**src/rtl/imem_loader_if.sv**
```systemverilog
// Byte-stream and instruction-memory write bundle for imem_loader.
//   byte_valid/byte_data : incoming byte stream (LSB of each word first)
//   byte_ready           : loader accepts a byte this cycle
//   mem_we/addr/wdata    : instruction memory write port
// master = stream source / memory side, slave = the loader.
interface imem_loader_if #(
  parameter int unsigned ADDR_WIDTH = 3
);
  logic                  byte_valid;
  logic [7:0]            byte_data;
  logic                  byte_ready;
  logic                  mem_we;
  logic [ADDR_WIDTH-1:0] mem_addr;
  logic [31:0]           mem_wdata;

  modport master (
    output byte_valid, byte_data,
    input  byte_ready, mem_we, mem_addr, mem_wdata
  );

  modport slave (
    input  byte_valid, byte_data,
    output byte_ready, mem_we, mem_addr, mem_wdata
  );
endinterface

```
**src/rtl/imem_loader.sv**
```systemverilog
// imem_loader: fills the instruction memory from a byte stream before the
// core runs, assembling little-endian 32-bit words and holding the fetch
// path off until the load completes.
//
// Ports:
//   clk, rst     : clock, synchronous active-high reset
//   start        : one-cycle load request, honoured only when not busy
//   word_count   : words to load (saturates to DEPTH), sampled with start
//   bus (slave)  : byte stream handshake + memory write port
//   busy         : load in progress
//   done         : last load completed, held until the next start
//   core_hold    : keeps the core's PC/fetch stalled while high
//   checksum_ok  : (CHECKSUM_EN only) trailer matched the word sum
//
// Optional feature macro: CHECKSUM_EN. When defined, a 32-bit modular sum of
// all written words is compared with a 4-byte little-endian trailer received
// after the last word; core_hold stays high in DONE on a mismatch.
module imem_loader #(
  parameter int unsigned ADDR_WIDTH = 3
) (
  input  logic                clk,
  input  logic                rst,
  input  logic                start,
  input  logic [ADDR_WIDTH:0] word_count,
  imem_loader_if.slave        bus,
  output logic                busy,
  output logic                done,
  output logic                core_hold
`ifdef CHECKSUM_EN
  ,
  output logic                checksum_ok
`endif
);

  localparam int unsigned CNT_W = ADDR_WIDTH + 1;
  localparam int unsigned DEPTH = 1 << ADDR_WIDTH;
  localparam logic [CNT_W-1:0] DEPTH_CNT = CNT_W'(DEPTH);

  typedef enum logic [2:0] {
    S_IDLE  = 3'd0,
    S_RECV  = 3'd1,
    S_WRITE = 3'd2,
    S_DONE  = 3'd3,
    S_CHECK = 3'd4
  } state_e;

  state_e                state_q, state_d;
  logic [CNT_W-1:0]      n_q, n_d;
  logic [ADDR_WIDTH-1:0] addr_q, addr_d;
  logic [1:0]            byte_idx_q, byte_idx_d;
  logic [23:0]           word_q, word_d;
  logic                  byte_ready_q, byte_ready_d;
  logic                  mem_we_q, mem_we_d;
  logic [ADDR_WIDTH-1:0] mem_addr_q, mem_addr_d;
  logic [31:0]           mem_wdata_q, mem_wdata_d;
  logic                  busy_q, busy_d;
  logic                  done_q, done_d;
  logic                  core_hold_q, core_hold_d;
`ifdef CHECKSUM_EN
  logic [31:0]           sum_q, sum_d;
  logic                  ok_q, ok_d;
`endif

  logic                  byte_acc;
  logic                  last_word;
  logic [CNT_W-1:0]      n_start;
  logic [31:0]           full_word;

  // Handshake uses the registered ready, which is high only in RECV/CHECK.
  assign byte_acc  = bus.byte_valid & byte_ready_q;
  assign last_word = (CNT_W'(addr_q) == (n_q - CNT_W'(1)));
  assign n_start   = (word_count > DEPTH_CNT) ? DEPTH_CNT : word_count;
  // The 4th byte is the top byte; the lower three are already in word_q.
  assign full_word = {bus.byte_data, word_q};

  // Next-state and registered-output computation.
  always_comb begin
    state_d     = state_q;
    n_d         = n_q;
    addr_d      = addr_q;
    byte_idx_d  = byte_idx_q;
    word_d      = word_q;
    mem_addr_d  = mem_addr_q;
    mem_wdata_d = mem_wdata_q;
`ifdef CHECKSUM_EN
    sum_d       = sum_q;
    ok_d        = ok_q;
`endif

    unique case (state_q)
      S_IDLE, S_DONE: begin
        if (start) begin
          n_d        = n_start;
          addr_d     = '0;
          byte_idx_d = '0;
`ifdef CHECKSUM_EN
          sum_d      = '0;
          ok_d       = 1'b0;
          // An empty load still expects the (zero) trailer.
          state_d    = (n_start == '0) ? S_CHECK : S_RECV;
`else
          state_d    = (n_start == '0) ? S_DONE : S_RECV;
`endif
        end
      end

      S_RECV: begin
        if (byte_acc) begin
          byte_idx_d = byte_idx_q + 2'd1;
          unique case (byte_idx_q)
            2'd0: word_d[7:0]   = bus.byte_data;
            2'd1: word_d[15:8]  = bus.byte_data;
            2'd2: word_d[23:16] = bus.byte_data;
            default: begin
              mem_addr_d  = addr_q;
              mem_wdata_d = full_word;
              state_d     = S_WRITE;
            end
          endcase
        end
      end

      S_WRITE: begin
        byte_idx_d = '0;
`ifdef CHECKSUM_EN
        sum_d = sum_q + mem_wdata_q;
`endif
        if (last_word) begin
`ifdef CHECKSUM_EN
          state_d = S_CHECK;
`else
          state_d = S_DONE;
`endif
        end else begin
          addr_d  = addr_q + ADDR_WIDTH'(1);
          state_d = S_RECV;
        end
      end

`ifdef CHECKSUM_EN
      S_CHECK: begin
        // sum_q already includes the final word: WRITE added it on exit.
        if (byte_acc) begin
          byte_idx_d = byte_idx_q + 2'd1;
          unique case (byte_idx_q)
            2'd0: word_d[7:0]   = bus.byte_data;
            2'd1: word_d[15:8]  = bus.byte_data;
            2'd2: word_d[23:16] = bus.byte_data;
            default: begin
              ok_d    = (sum_q == full_word);
              state_d = S_DONE;
            end
          endcase
        end
      end
`endif

      default: state_d = S_IDLE;
    endcase

    // Outputs are a function of the next state so they register alongside it.
    byte_ready_d = (state_d == S_RECV) || (state_d == S_CHECK);
    mem_we_d     = (state_d == S_WRITE);
    busy_d       = byte_ready_d | mem_we_d;
    done_d       = (state_d == S_DONE);
`ifdef CHECKSUM_EN
    core_hold_d  = ~(done_d & ok_d);
`else
    core_hold_d  = ~done_d;
`endif
  end

  // State and output registers.
  always_ff @(posedge clk) begin
    if (rst) begin
      state_q      <= S_IDLE;
      n_q          <= '0;
      addr_q       <= '0;
      byte_idx_q   <= '0;
      word_q       <= '0;
      byte_ready_q <= 1'b0;
      mem_we_q     <= 1'b0;
      mem_addr_q   <= '0;
      mem_wdata_q  <= '0;
      busy_q       <= 1'b0;
      done_q       <= 1'b0;
      core_hold_q  <= 1'b1;
`ifdef CHECKSUM_EN
      sum_q        <= '0;
      ok_q         <= 1'b0;
`endif
    end else begin
      state_q      <= state_d;
      n_q          <= n_d;
      addr_q       <= addr_d;
      byte_idx_q   <= byte_idx_d;
      word_q       <= word_d;
      byte_ready_q <= byte_ready_d;
      mem_we_q     <= mem_we_d;
      mem_addr_q   <= mem_addr_d;
      mem_wdata_q  <= mem_wdata_d;
      busy_q       <= busy_d;
      done_q       <= done_d;
      core_hold_q  <= core_hold_d;
`ifdef CHECKSUM_EN
      sum_q        <= sum_d;
      ok_q         <= ok_d;
`endif
    end
  end

  assign bus.byte_ready = byte_ready_q;
  assign bus.mem_we     = mem_we_q;
  assign bus.mem_addr   = mem_addr_q;
  assign bus.mem_wdata  = mem_wdata_q;
  assign busy           = busy_q;
  assign done           = done_q;
  assign core_hold      = core_hold_q;
`ifdef CHECKSUM_EN
  assign checksum_ok    = ok_q;
`endif

endmodule

```
**src/flat_wrapper.sv**
```systemverilog
// flat-port wrapper written by rule: the top's interface ports become plain ports
module imem_loader_flat 
#(
  parameter int unsigned ADDR_WIDTH = 3
)
  (clk, rst, start, word_count, busy, done, core_hold, bus_byte_valid, bus_byte_data, bus_byte_ready, bus_mem_we, bus_mem_addr, bus_mem_wdata);
  imem_loader_if #(.ADDR_WIDTH(ADDR_WIDTH)) bus_i ();
  input  logic clk;
  input  logic rst;
  input  logic start;
  input  logic [ADDR_WIDTH:0] word_count;
  output logic busy;
  output logic done;
  output logic core_hold;
  input wire logic [$bits(bus_i.byte_valid)-1:0] bus_byte_valid;
  input wire logic [$bits(bus_i.byte_data)-1:0] bus_byte_data;
  output wire logic [$bits(bus_i.byte_ready)-1:0] bus_byte_ready;
  output wire logic [$bits(bus_i.mem_we)-1:0] bus_mem_we;
  output wire logic [$bits(bus_i.mem_addr)-1:0] bus_mem_addr;
  output wire logic [$bits(bus_i.mem_wdata)-1:0] bus_mem_wdata;
  assign bus_i.byte_valid = bus_byte_valid;
  assign bus_i.byte_data = bus_byte_data;
  assign bus_byte_ready = bus_i.byte_ready;
  assign bus_mem_we = bus_i.mem_we;
  assign bus_mem_addr = bus_i.mem_addr;
  assign bus_mem_wdata = bus_i.mem_wdata;
  imem_loader #(.ADDR_WIDTH(ADDR_WIDTH)) u_core (.clk(clk), .rst(rst), .start(start), .word_count(word_count), .bus(bus_i), .busy(busy), .done(done), .core_hold(core_hold));
endmodule
```
**config.mk**
```make
export PLATFORM = asap7
export DESIGN_NAME = imem_loader_flat
export DESIGN_NICKNAME = d
export VERILOG_FILES = /design/src/rtl/imem_loader_if.sv /design/src/rtl/imem_loader.sv /design/src/flat_wrapper.sv
export SDC_FILE = /design/constraint.sdc
export NUM_CORES = 1
export LEC_CHECK = 0
export ABC_AREA = 1
export BUFFER_PORTS_ARGS = -buffer_cell BUFx4_ASAP7_75t_R
export CORE_MARGIN = 2.5
export CORE_UTILIZATION = 58
export CORNER = BC
export CTS_CLUSTER_DIAMETER = 30
export DETAILED_ROUTE_END_ITERATION = 16
export GPL_TIMING_DRIVEN = 0
export PLACE_DENSITY_LB_ADDON = 0.12
export SKIP_LAST_GASP = 1
export SLEW_MARGIN = 40
export SYNTH_ARGS = -nofsm -noshare
export SYNTH_HDL_FRONTEND = slang
export SYNTH_SLANG_ARGS = --single-unit
```
**constraint.sdc**
```tcl
# times in ps, capacitances in fF
create_clock -name clk -period 310 [get_ports clk]
set_input_delay 46.5 -clock clk [delete_from_list [all_inputs] [get_ports clk]]
set_output_delay 46.5 -clock clk [all_outputs]
set_load 0.5 [all_outputs]
```
==> impl_metrics.ini, run 1 <==
[synthesis]
synthTopCellsByCount = DFFHQNx1, INVx1, AOI21x1, OAI22x1, NAND2x1
synthArstFlopShare_pct = 0
synthTopCellsByArea = DFFHQNx1, OAI22x1, AOI21x1
yosysWarnings = 1
yosysTopAreaCellShare_pct = 47.4
yosys.area.top_type = DFFHQNx1
syn_avg_cell_area_um2 = 0.143
ys_seq_elements = 75
yosysUniqueCellTypes = 34
synthesis.area_um2 = 46.2
synth_nets = 338
synth_top_flop_cell = DFFHQNx1
yosysSeqAreaShare_pct = 47.4
synth_most_common_cell = DFFHQNx1
netlist_instances = 322

[critical_path]
cp_data_arrival_time_ps = 223
critPathKind = reg2reg
critPathLaunchType = flop
cp-end-kind = flop
cp_slowest_stage_delay_ps = 54
r2r_setup_slack_ps = 122
path_cells = INVx3, NAND2x2, NOR2x2, NAND2x2, AND2x4, INVx5, BUFx6f, OAI22x1
cp_max_fo = 10
cp_common_cell = NAND2x2
crit_required_ps = 344
critPathSlowestCell = DFFHQNx1

[floorplanning]
die_area_um2 = 194
die_height_um = 13.9
core_area_um2 = 76.5
start_util_pct = 60.3
io_pins = 56
num_rows = 32
dieWidth_um = 13.9

[timing]
relSlewSlack_pct = 81.5
fin_ws_ps = 122
drv_slew = 0
period_minus_slack_ps = 188
worst_slew_pin_slew_ps = 59.1
rsz0062_at_grt = no
setup-violations-final = 0
fmax_ghz = 5.31
hold_viol_final = 0
tns_ps = 0
fin_crit_sh_pct = 60.8
skew_ps = 3.59

[clock_tree]
cts-buffers-inserted = 9
cts_setup_buffers = 0
htreeDepth = 3
tritoncts = built
root_buffer = BUFx2
ctsHoldBuffers = 0
postCtsResizedCells = 0
clk_pin_slew_ps = 26
clock_sinks = 75
clk_latency_ps = 45
clockBufferDepth = 2

[final_layout]
nets = 403
antenna_cells = 0
area_delta_synth_final_pct = 19.2
n_fill_cell = 373
drive_above_1_share_pct = 32.9

[global_routing]
grt_pass1_wl_mm = 1.38
grt-ovfl-total = 0
grt_max_degree = 12
grt_pass1_vias = 2769
grt_util_all_layers_pct = 5.57

[route]
route.m3.wl_um = 382
ant_nets = 0
m2_length_um = 321
drc = 0
dr_wl_m4_um = 95
drtIter0Drc = 58
dr.pass1.iters = 4
dr_total_vias = 2809
wl_um = 841
viasPerCell = 6.20
wire_per_inst_um = 1.86

[placement]
dp_hpwl_um = 686
dp_slack_ps = 123
io_buffer_count = 54
globalplace.congestion = 0.548

[status]
status = finished, final reports clean

[pwr]
leakage_nw = 34.0
peakVddDrop_uv = 4290
power_density_nw_per_um2 = 12000

[worst_hold_path]
hold_class = in2reg

[job]
max_cap_violations = 0
[per-layer routing]
metal / part of all wire (%) / vias up / global-route usage (%)
M1: - / 1172 / -
M2: 38 / 1461 / 11.5
M3: 45 / 134 / 10.3
M4: 11 / 42 / 3.23
M5: 5.0 / 0 / 2.38
M6: 0 / 0 / 0
M7: 0 / - / 0
[logic make-up after synthesis]
logic type,after synthesis,synth area share (%)
flip-flops,75,47.4
AND/OR/NAND/NOR,62,14.7
XOR/XNOR,4,1.39
buffers and inverters,83,10.5
AO/OA/AOI/OAI,98,26.1
[critical path, delay by kind of cell (launching register included)]
kind / cells / cell delay, ps
flops: 1 / 54
buf+inv: 3 / 39
compound gates: 1 / 11
simple gates: 4 / 65
[path summary, 6_finish.rpt]
check | from | to | cells after the start
max reg2reg | u_core.state_q[0]$_SDFF_PP0_ | u_core.bus.mem_wdata[11]$_SDFFE_PP0P_ | 8
min | bus_byte_data[1] | u_core.word_q[17]$_SDFFE_PP0P_ | 3
max | u_core.state_q[0]$_SDFF_PP0_ | u_core.bus.mem_wdata[11]$_SDFFE_PP0P_ | 8
min reg2reg | u_core.bus.mem_wdata[6]$_SDFFE_PP0P_ | u_core.bus.mem_wdata[6]$_SDFFE_PP0P_ | 1
[registers in the layout, summed over array words and instances (netlist names)]
signal	count
u_core.addr_q	3
u_core.bus.byte_ready	1
u_core.byte_idx_q	2
u_core.n_q	4
u_core.bus.mem_we	1
u_core.bus.mem_addr	3
u_core.bus.mem_wdata	32
u_core.word_q	24
u_core.core_hold	1
u_core.done	1
u_core.busy	1
u_core.state_q	2
[through the flow]
stage               area [um2]  util (%)  std cells  power [mW]  hold slack [ps]
CTS                       55.0      71.9        453       0.662             19.5
floorplan                 46.2         -        322       0.431             33.4
global route              55.0      71.9        453       0.677             16.8
global placement          53.5      70.0        440       0.446             34.2
finish                    55.0      71.9        453       0.660             20.1
detailed placement        53.5      70.0        440       0.446             34.4
[layout by cell type, fill, tap and decap left out, drive strengths merged, types with 8 or more instances in the layout]
| master | instances |
|---|---|
| DFFHQN | 75 |
| OAI21 | 12 |
| BUF | 81 |
| OAI22 | 24 |
| OA211 | 8 |
| AO22 | 14 |
| INV | 69 |
| NAND2 | 27 |
| AOI21 | 25 |
| NOR2 | 16 |
| AO21 | 9 |
[final cells by class]
type / instances / area, um2 / share of cell area, %
Buffer: 15 / 1.56 / 2.84
Clock buffer: 12 / 1.40 / 2.54
Clock inverter: 1 / 0.0729 / 0.133
Inverter: 68 / 3.27 / 5.94
Multi-Input combinational cell: 164 / 19.5 / 35.4
Sequential cell: 75 / 21.9 / 39.8
Tap cell: 64 / 1.87 / 3.39
Timing Repair Buffer: 54 / 5.51 / 10.0
[power by group]
part	internal, mW	total [mW]	switching [mW]
clock	0.109	0.229	0.120
sequential	0.368	0.374	0.00522
combinational	0.0238	0.0576	0.0338
Note: power is estimated with default switching activity, not from simulation.
==> inputs of run 2 (changes only) <==
--- a/config.mk
+++ b/config.mk
@@ -8,7 +8,7 @@
 export ABC_AREA = 1
 export BUFFER_PORTS_ARGS = -buffer_cell BUFx4_ASAP7_75t_R
 export CORE_MARGIN = 2.5
-export CORE_UTILIZATION = 58
+export CORE_UTILIZATION = 57
 export CORNER = BC
 export CTS_CLUSTER_DIAMETER = 30
 export DETAILED_ROUTE_END_ITERATION = 16
==> constraint.sdc (replaced) <==
# times in ps, capacitances in fF
create_clock -name clk -period 186 [get_ports clk]
set_input_delay 27.9 -clock clk [delete_from_list [all_inputs] [get_ports clk]]
set_output_delay 27.9 -clock clk [all_outputs]
set_load 0.5 [all_outputs]
==> impl_metrics.ini, run 2 (same netlist as run 1, synthesis figures left out) <==
[clock_tree]
clock_sinks = 75
cts_setup_buffers = 0
tritoncts = built
htreeDepth = 3
clockBufferDepth = 2
clk_latency_ps = 46
clk_pin_slew_ps = 26
root_buffer = BUFx2
cts-buffers-inserted = 9

[route]
drtIter0Drc = 59
route.m3.wl_um = 376
wl_um = 819
ant_nets = 0
viasPerCell = 6.07
dr.pass1.iters = 4
dr_wl_m4_um = 74
m2_length_um = 324
wire_per_inst_um = 1.77
drc = 0
dr_total_vias = 2809

[timing]
fin_crit_sh_pct = 98.0
hold_viol_final = 0
fmax_ghz = 5.49
drv_slew = 0
period_minus_slack_ps = 182
tns_ps = 0
skew_ps = 3.83
relSlewSlack_pct = 81.7
rsz0062_at_grt = yes
worst_slew_pin_slew_ps = 58.6
fin_ws_ps = 3.75
finalHoldWorstSlack_ps = 3.50
setup-violations-final = 0

[critical_path]
reg2reg_depth = 8
critPathKind = reg2reg
cp_max_fo = 10
rr_endpoint = u_core.word_q[4]$_SDFFE_PP0P_
crit_required_ps = 225
critPathLaunchType = flop
reg2reg_from = u_core.state_q[0]$_SDFF_PP0_
r2r_setup_slack_ps = 4
cp_data_arrival_time_ps = 221
cp-end-kind = flop

[placement]
dp_slack_ps = 0.141
globalplace.congestion = 0.535
dp_hpwl_um = 668
dpl.cell_count = 440
placed_area_um2 = 53.5
io_buffer_count = 54

[final_layout]
fin_area_um2 = 56.0
drive_above_1_share_pct = 35.3
final_util_pct = 72.8
fin_cells = 463
nets = 410
n_fill_cell = 417
largest_reg_flops = 32
area_delta_synth_final_pct = 21.4
mostFrequentLayoutCells = DFFHQNx1, INVx1, BUFx4
final_common_cell = DFFHQNx1
antenna_cells = 0

[global_routing]
grt_util_all_layers_pct = 5.25
grt_pass1_vias = 2674
grt-ovfl-total = 0
grt_pass1_wl_mm = 1.32
grt_max_degree = 13

[worst_hold_path]
worstHoldStart = bus_byte_data[2]
whs_path_depth = 3
hold_class = in2reg
min_to = u_core.word_q[18]$_SDFFE_PP0P_

[status]
status = finished, final reports clean

[floorplanning]
die_area_um2 = 196
dieWidth_um = 14.0
die_height_um = 14.0
core_area_um2 = 77.0
num_rows = 32
start_util_pct = 60.0
io_pins = 56

[pwr]
power_mw = 1.15
power_density_nw_per_um2 = 20500
leakage_nw = 34.8
peakVddDrop_uv = 6610

[job]
max_cap_violations = 0
## run 2: changes by cell type in the layout (fill, tap and decap cells not counted), moves of 2 or more
cell	delta
DFFHQNx1	-2
DFFHQNx2	+2
BUFx2	+7
BUFx4f	+2
## run 2: final cells by class
class                           count  area, um2  share of cell area [%]
Sequential cell                    75       21.9                    39.1
Multi-Input combinational cell    164       19.5                    34.8
Timing Repair Buffer               61       6.02                    10.7
Inverter                           68       3.27                    5.83
Tap cell                           64       1.87                    3.33
Buffer                             15       1.68                    2.99
Clock buffer                       14       1.63                    2.91
Clock inverter                      2      0.146                   0.260
## run 2: per-layer routing
layer	vias up	global-route usage, %	share of wire [%]
M5	0	2.03	5.4
M4	43	2.78	9.0
M6	0	0	0
M2	1463	10.9	40
M1	1189	-	-
M3	114	9.99	46
M7	-	0	0
## run 2: repair_timing
item / in CTS / in global routing
gates resized for setup: 0 / 4
hold buffers: 2 / 5
endpoints found under the hold margin: 2 / 10
setup endpoints to repair: 0 / 29
## run 2: worst max-delay path by stage
stage	startpoint	to	slack, ps	cells past startpoint
floorplan	u_core.state_q[0]$_SDFF_PP0_	u_core.word_q[3]$_SDFFE_PP0P_	9	8
global placement	u_core.state_q[0]$_SDFF_PP0_	u_core.word_q[4]$_SDFFE_PP0P_	2	8
detailed placement	u_core.state_q[0]$_SDFF_PP0_	u_core.word_q[4]$_SDFFE_PP0P_	0.1	8
CTS	u_core.state_q[0]$_SDFF_PP0_	u_core.word_q[4]$_SDFFE_PP0P_	2	8
global route	u_core.state_q[0]$_SDFF_PP0_	u_core.bus.mem_wdata[11]$_SDFFE_PP0P_	-2	8
finish	u_core.state_q[0]$_SDFF_PP0_	u_core.word_q[4]$_SDFFE_PP0P_	4	8
## run 2: worst max-delay path, stage by stage (launching register included)
cell	delay [ps]
DFFHQNx2	54
INVx3	11
NAND2x2	14
NOR2x1	16
AND3x4	24
INVx2	11
BUFx6f	18
AOI21x1	9
OA21x2	17
## run 2: power breakdown
part	total (mW)	internal, mW	leakage, nW	switching, mW
combinational	0.100	0.0432	21.1	0.0571
clock	0.425	0.210	1.39	0.215
sequential	0.623	0.614	12.4	0.00854
==> inputs of run 3 (changes only) <==
--- a/config.mk
+++ b/config.mk
@@ -8,12 +8,13 @@
 export ABC_AREA = 1
 export BUFFER_PORTS_ARGS = -buffer_cell BUFx4_ASAP7_75t_R
 export CORE_MARGIN = 2.5
-export CORE_UTILIZATION = 57
+export CORE_UTILIZATION = 58
 export CORNER = BC
+export CTS_BUF_LIST = BUFx8_ASAP7_75t_R
 export CTS_CLUSTER_DIAMETER = 30
 export DETAILED_ROUTE_END_ITERATION = 16
 export GPL_TIMING_DRIVEN = 0
-export PLACE_DENSITY_LB_ADDON = 0.12
+export PLACE_DENSITY_LB_ADDON = 0.2
 export SKIP_LAST_GASP = 1
 export SLEW_MARGIN = 40
 export SYNTH_ARGS = -nofsm -noshare
==> impl_metrics.ini, run 3 (same netlist as run 1, synthesis figures left out) <==
[pwr]
power_density_nw_per_um2 = 21800
power_mw = 1.22
peakVddDrop_uv = 6030
leakage_nw = 34.9

[timing]
skew_ps = 2.11
tns_ps = 0
setup-violations-final = 0
fmax_ghz = 5.52
worst_slew_pin_slew_ps = 59.0
relSlewSlack_pct = 81.6
drv_slew = 0
fin_crit_sh_pct = 97.4
rsz0062_at_grt = yes
period_minus_slack_ps = 181
hold_viol_final = 0

[route]
drc = 0
dr_wl_m4_um = 56
drtIter0Drc = 53
dr_total_vias = 2804
dr.pass1.iters = 2
route.m3.wl_um = 417
viasPerCell = 6.14
wl_um = 821
ant_nets = 0
wire_per_inst_um = 1.80
m2_length_um = 300

[placement]
dpl.cell_count = 440
globalplace.congestion = 0.528
io_buffer_count = 54
dp_hpwl_um = 669
placed_area_um2 = 53.5

[final_layout]
final_common_cell = DFFHQNx1
area_delta_synth_final_pct = 21.2
fin_cells = 457
mostFrequentLayoutCells = DFFHQNx1, INVx1, BUFx4
antenna_cells = 0
drive_above_1_share_pct = 33.8
largest_reg_flops = 32
nets = 404
fin_area_um2 = 55.9

[global_routing]
grt_pass1_vias = 2793
grt_max_degree = 14
grt-ovfl-total = 0
grt_pass1_wl_mm = 1.33
grt_util_all_layers_pct = 5.28

[floorplanning]
core_area_um2 = 76.5
io_pins = 56
num_rows = 32
dieWidth_um = 13.9
die_height_um = 13.9
start_util_pct = 60.3
die_area_um2 = 194

[critical_path]
cp-end-kind = flop
critPathKind = reg2reg
cp_data_arrival_time_ps = 214
cp_max_fo = 10
reg2reg_depth = 8
reg2reg_from = u_core.state_q[0]$_SDFF_PP0_
rr_endpoint = u_core.word_q[4]$_SDFFE_PP0P_
r2r_setup_slack_ps = 5
critPathLaunchType = flop
crit_required_ps = 218

[status]
status = finished, final reports clean

[clock_tree]
clk_pin_slew_ps = 13
tritoncts = built
clockBufferDepth = 2
ctsHoldBuffers = 0
clk_latency_ps = 40
clock_sinks = 75
htreeDepth = 3
root_buffer = BUFx8
cts-buffers-inserted = 9

[worst_hold_path]
hold_class = in2reg
min_to = u_core.bus.mem_wdata[31]$_SDFFE_PP0P_
worstHoldStart = bus_byte_data[7]
whs_path_depth = 2

[job]
max_cap_violations = 0
[run 3: timing repair]
item                                    in CTS  in global routing
endpoints found under the setup margin       0                 19
resized for setup                            0                  1
setup buffers                                0                  1
[run 3: layout make-up]
| class | instances | area, um2 |
|---|---|---|
| Buffer | 15 | 1.56 |
| Clock buffer | 10 | 1.75 |
| Clock inverter | 6 | 0.481 |
| Fill cell | 392 | 20.6 |
| Inverter | 68 | 3.27 |
| Multi-Input combinational cell | 164 | 19.5 |
| Sequential cell | 75 | 21.9 |
| Tap cell | 64 | 1.87 |
| Timing Repair Buffer | 55 | 5.66 |
[run 3: per-stage QoR]
stage                     setup WS (ps)  util [%]  hold slack, ps
after global placement             2.36      70.0            34.2
after detailed placement         -0.817      70.0            34.5
final                              4.81      73.1            8.54
after floorplan                    8.92         -            30.7
after global routing              -1.16      73.1            7.34
after CTS                          2.53      72.9            7.85
[run 3: layer usage]
layer  up-vias  global-route usage [%]  part of all wire [%]
M4          44                    2.07                   6.8
M2        1492                    9.99                    37
M1        1177                       -                     -
M3          91                    10.9                    51
M7           -                       0                     0
M5           0                    2.69                   5.6
M6           0                       0                     0
[run 3: worst max-delay path: stages, from the launching register on]
cell and delay, ps:
DFFHQNx2 49, INVx3 10, NAND2x2 14, NOR2x1 17, AND3x4 24, INVx2 11, BUFx6f 19, AOI21x1 9
OA21x2 17
[run 3: worst max-delay path by stage]
stage	end	from	cells after the start
6_report	u_core.word_q[4]$_SDFFE_PP0P_	u_core.state_q[0]$_SDFF_PP0_	8
2_1_floorplan	u_core.word_q[3]$_SDFFE_PP0P_	u_core.state_q[0]$_SDFF_PP0_	8
3_3_place_gp	u_core.word_q[4]$_SDFFE_PP0P_	u_core.state_q[0]$_SDFF_PP0_	8
3_5_place_dp	u_core.word_q[3]$_SDFFE_PP0P_	u_core.state_q[0]$_SDFF_PP0_	8
4_1_cts	u_core.word_q[4]$_SDFFE_PP0P_	u_core.state_q[0]$_SDFF_PP0_	8
5_1_grt	u_core.word_q[4]$_SDFFE_PP0P_	u_core.state_q[0]$_SDFF_PP0_	8
[run 3: power by group]
group / total (mW) / internal [mW] / switching (mW)
Combinational: 0.0982 / 0.0410 / 0.0571
Sequential: 0.628 / 0.620 / 0.00840
Clock: 0.495 / 0.260 / 0.235
Total: 1.22 / 0.921 / 0.301
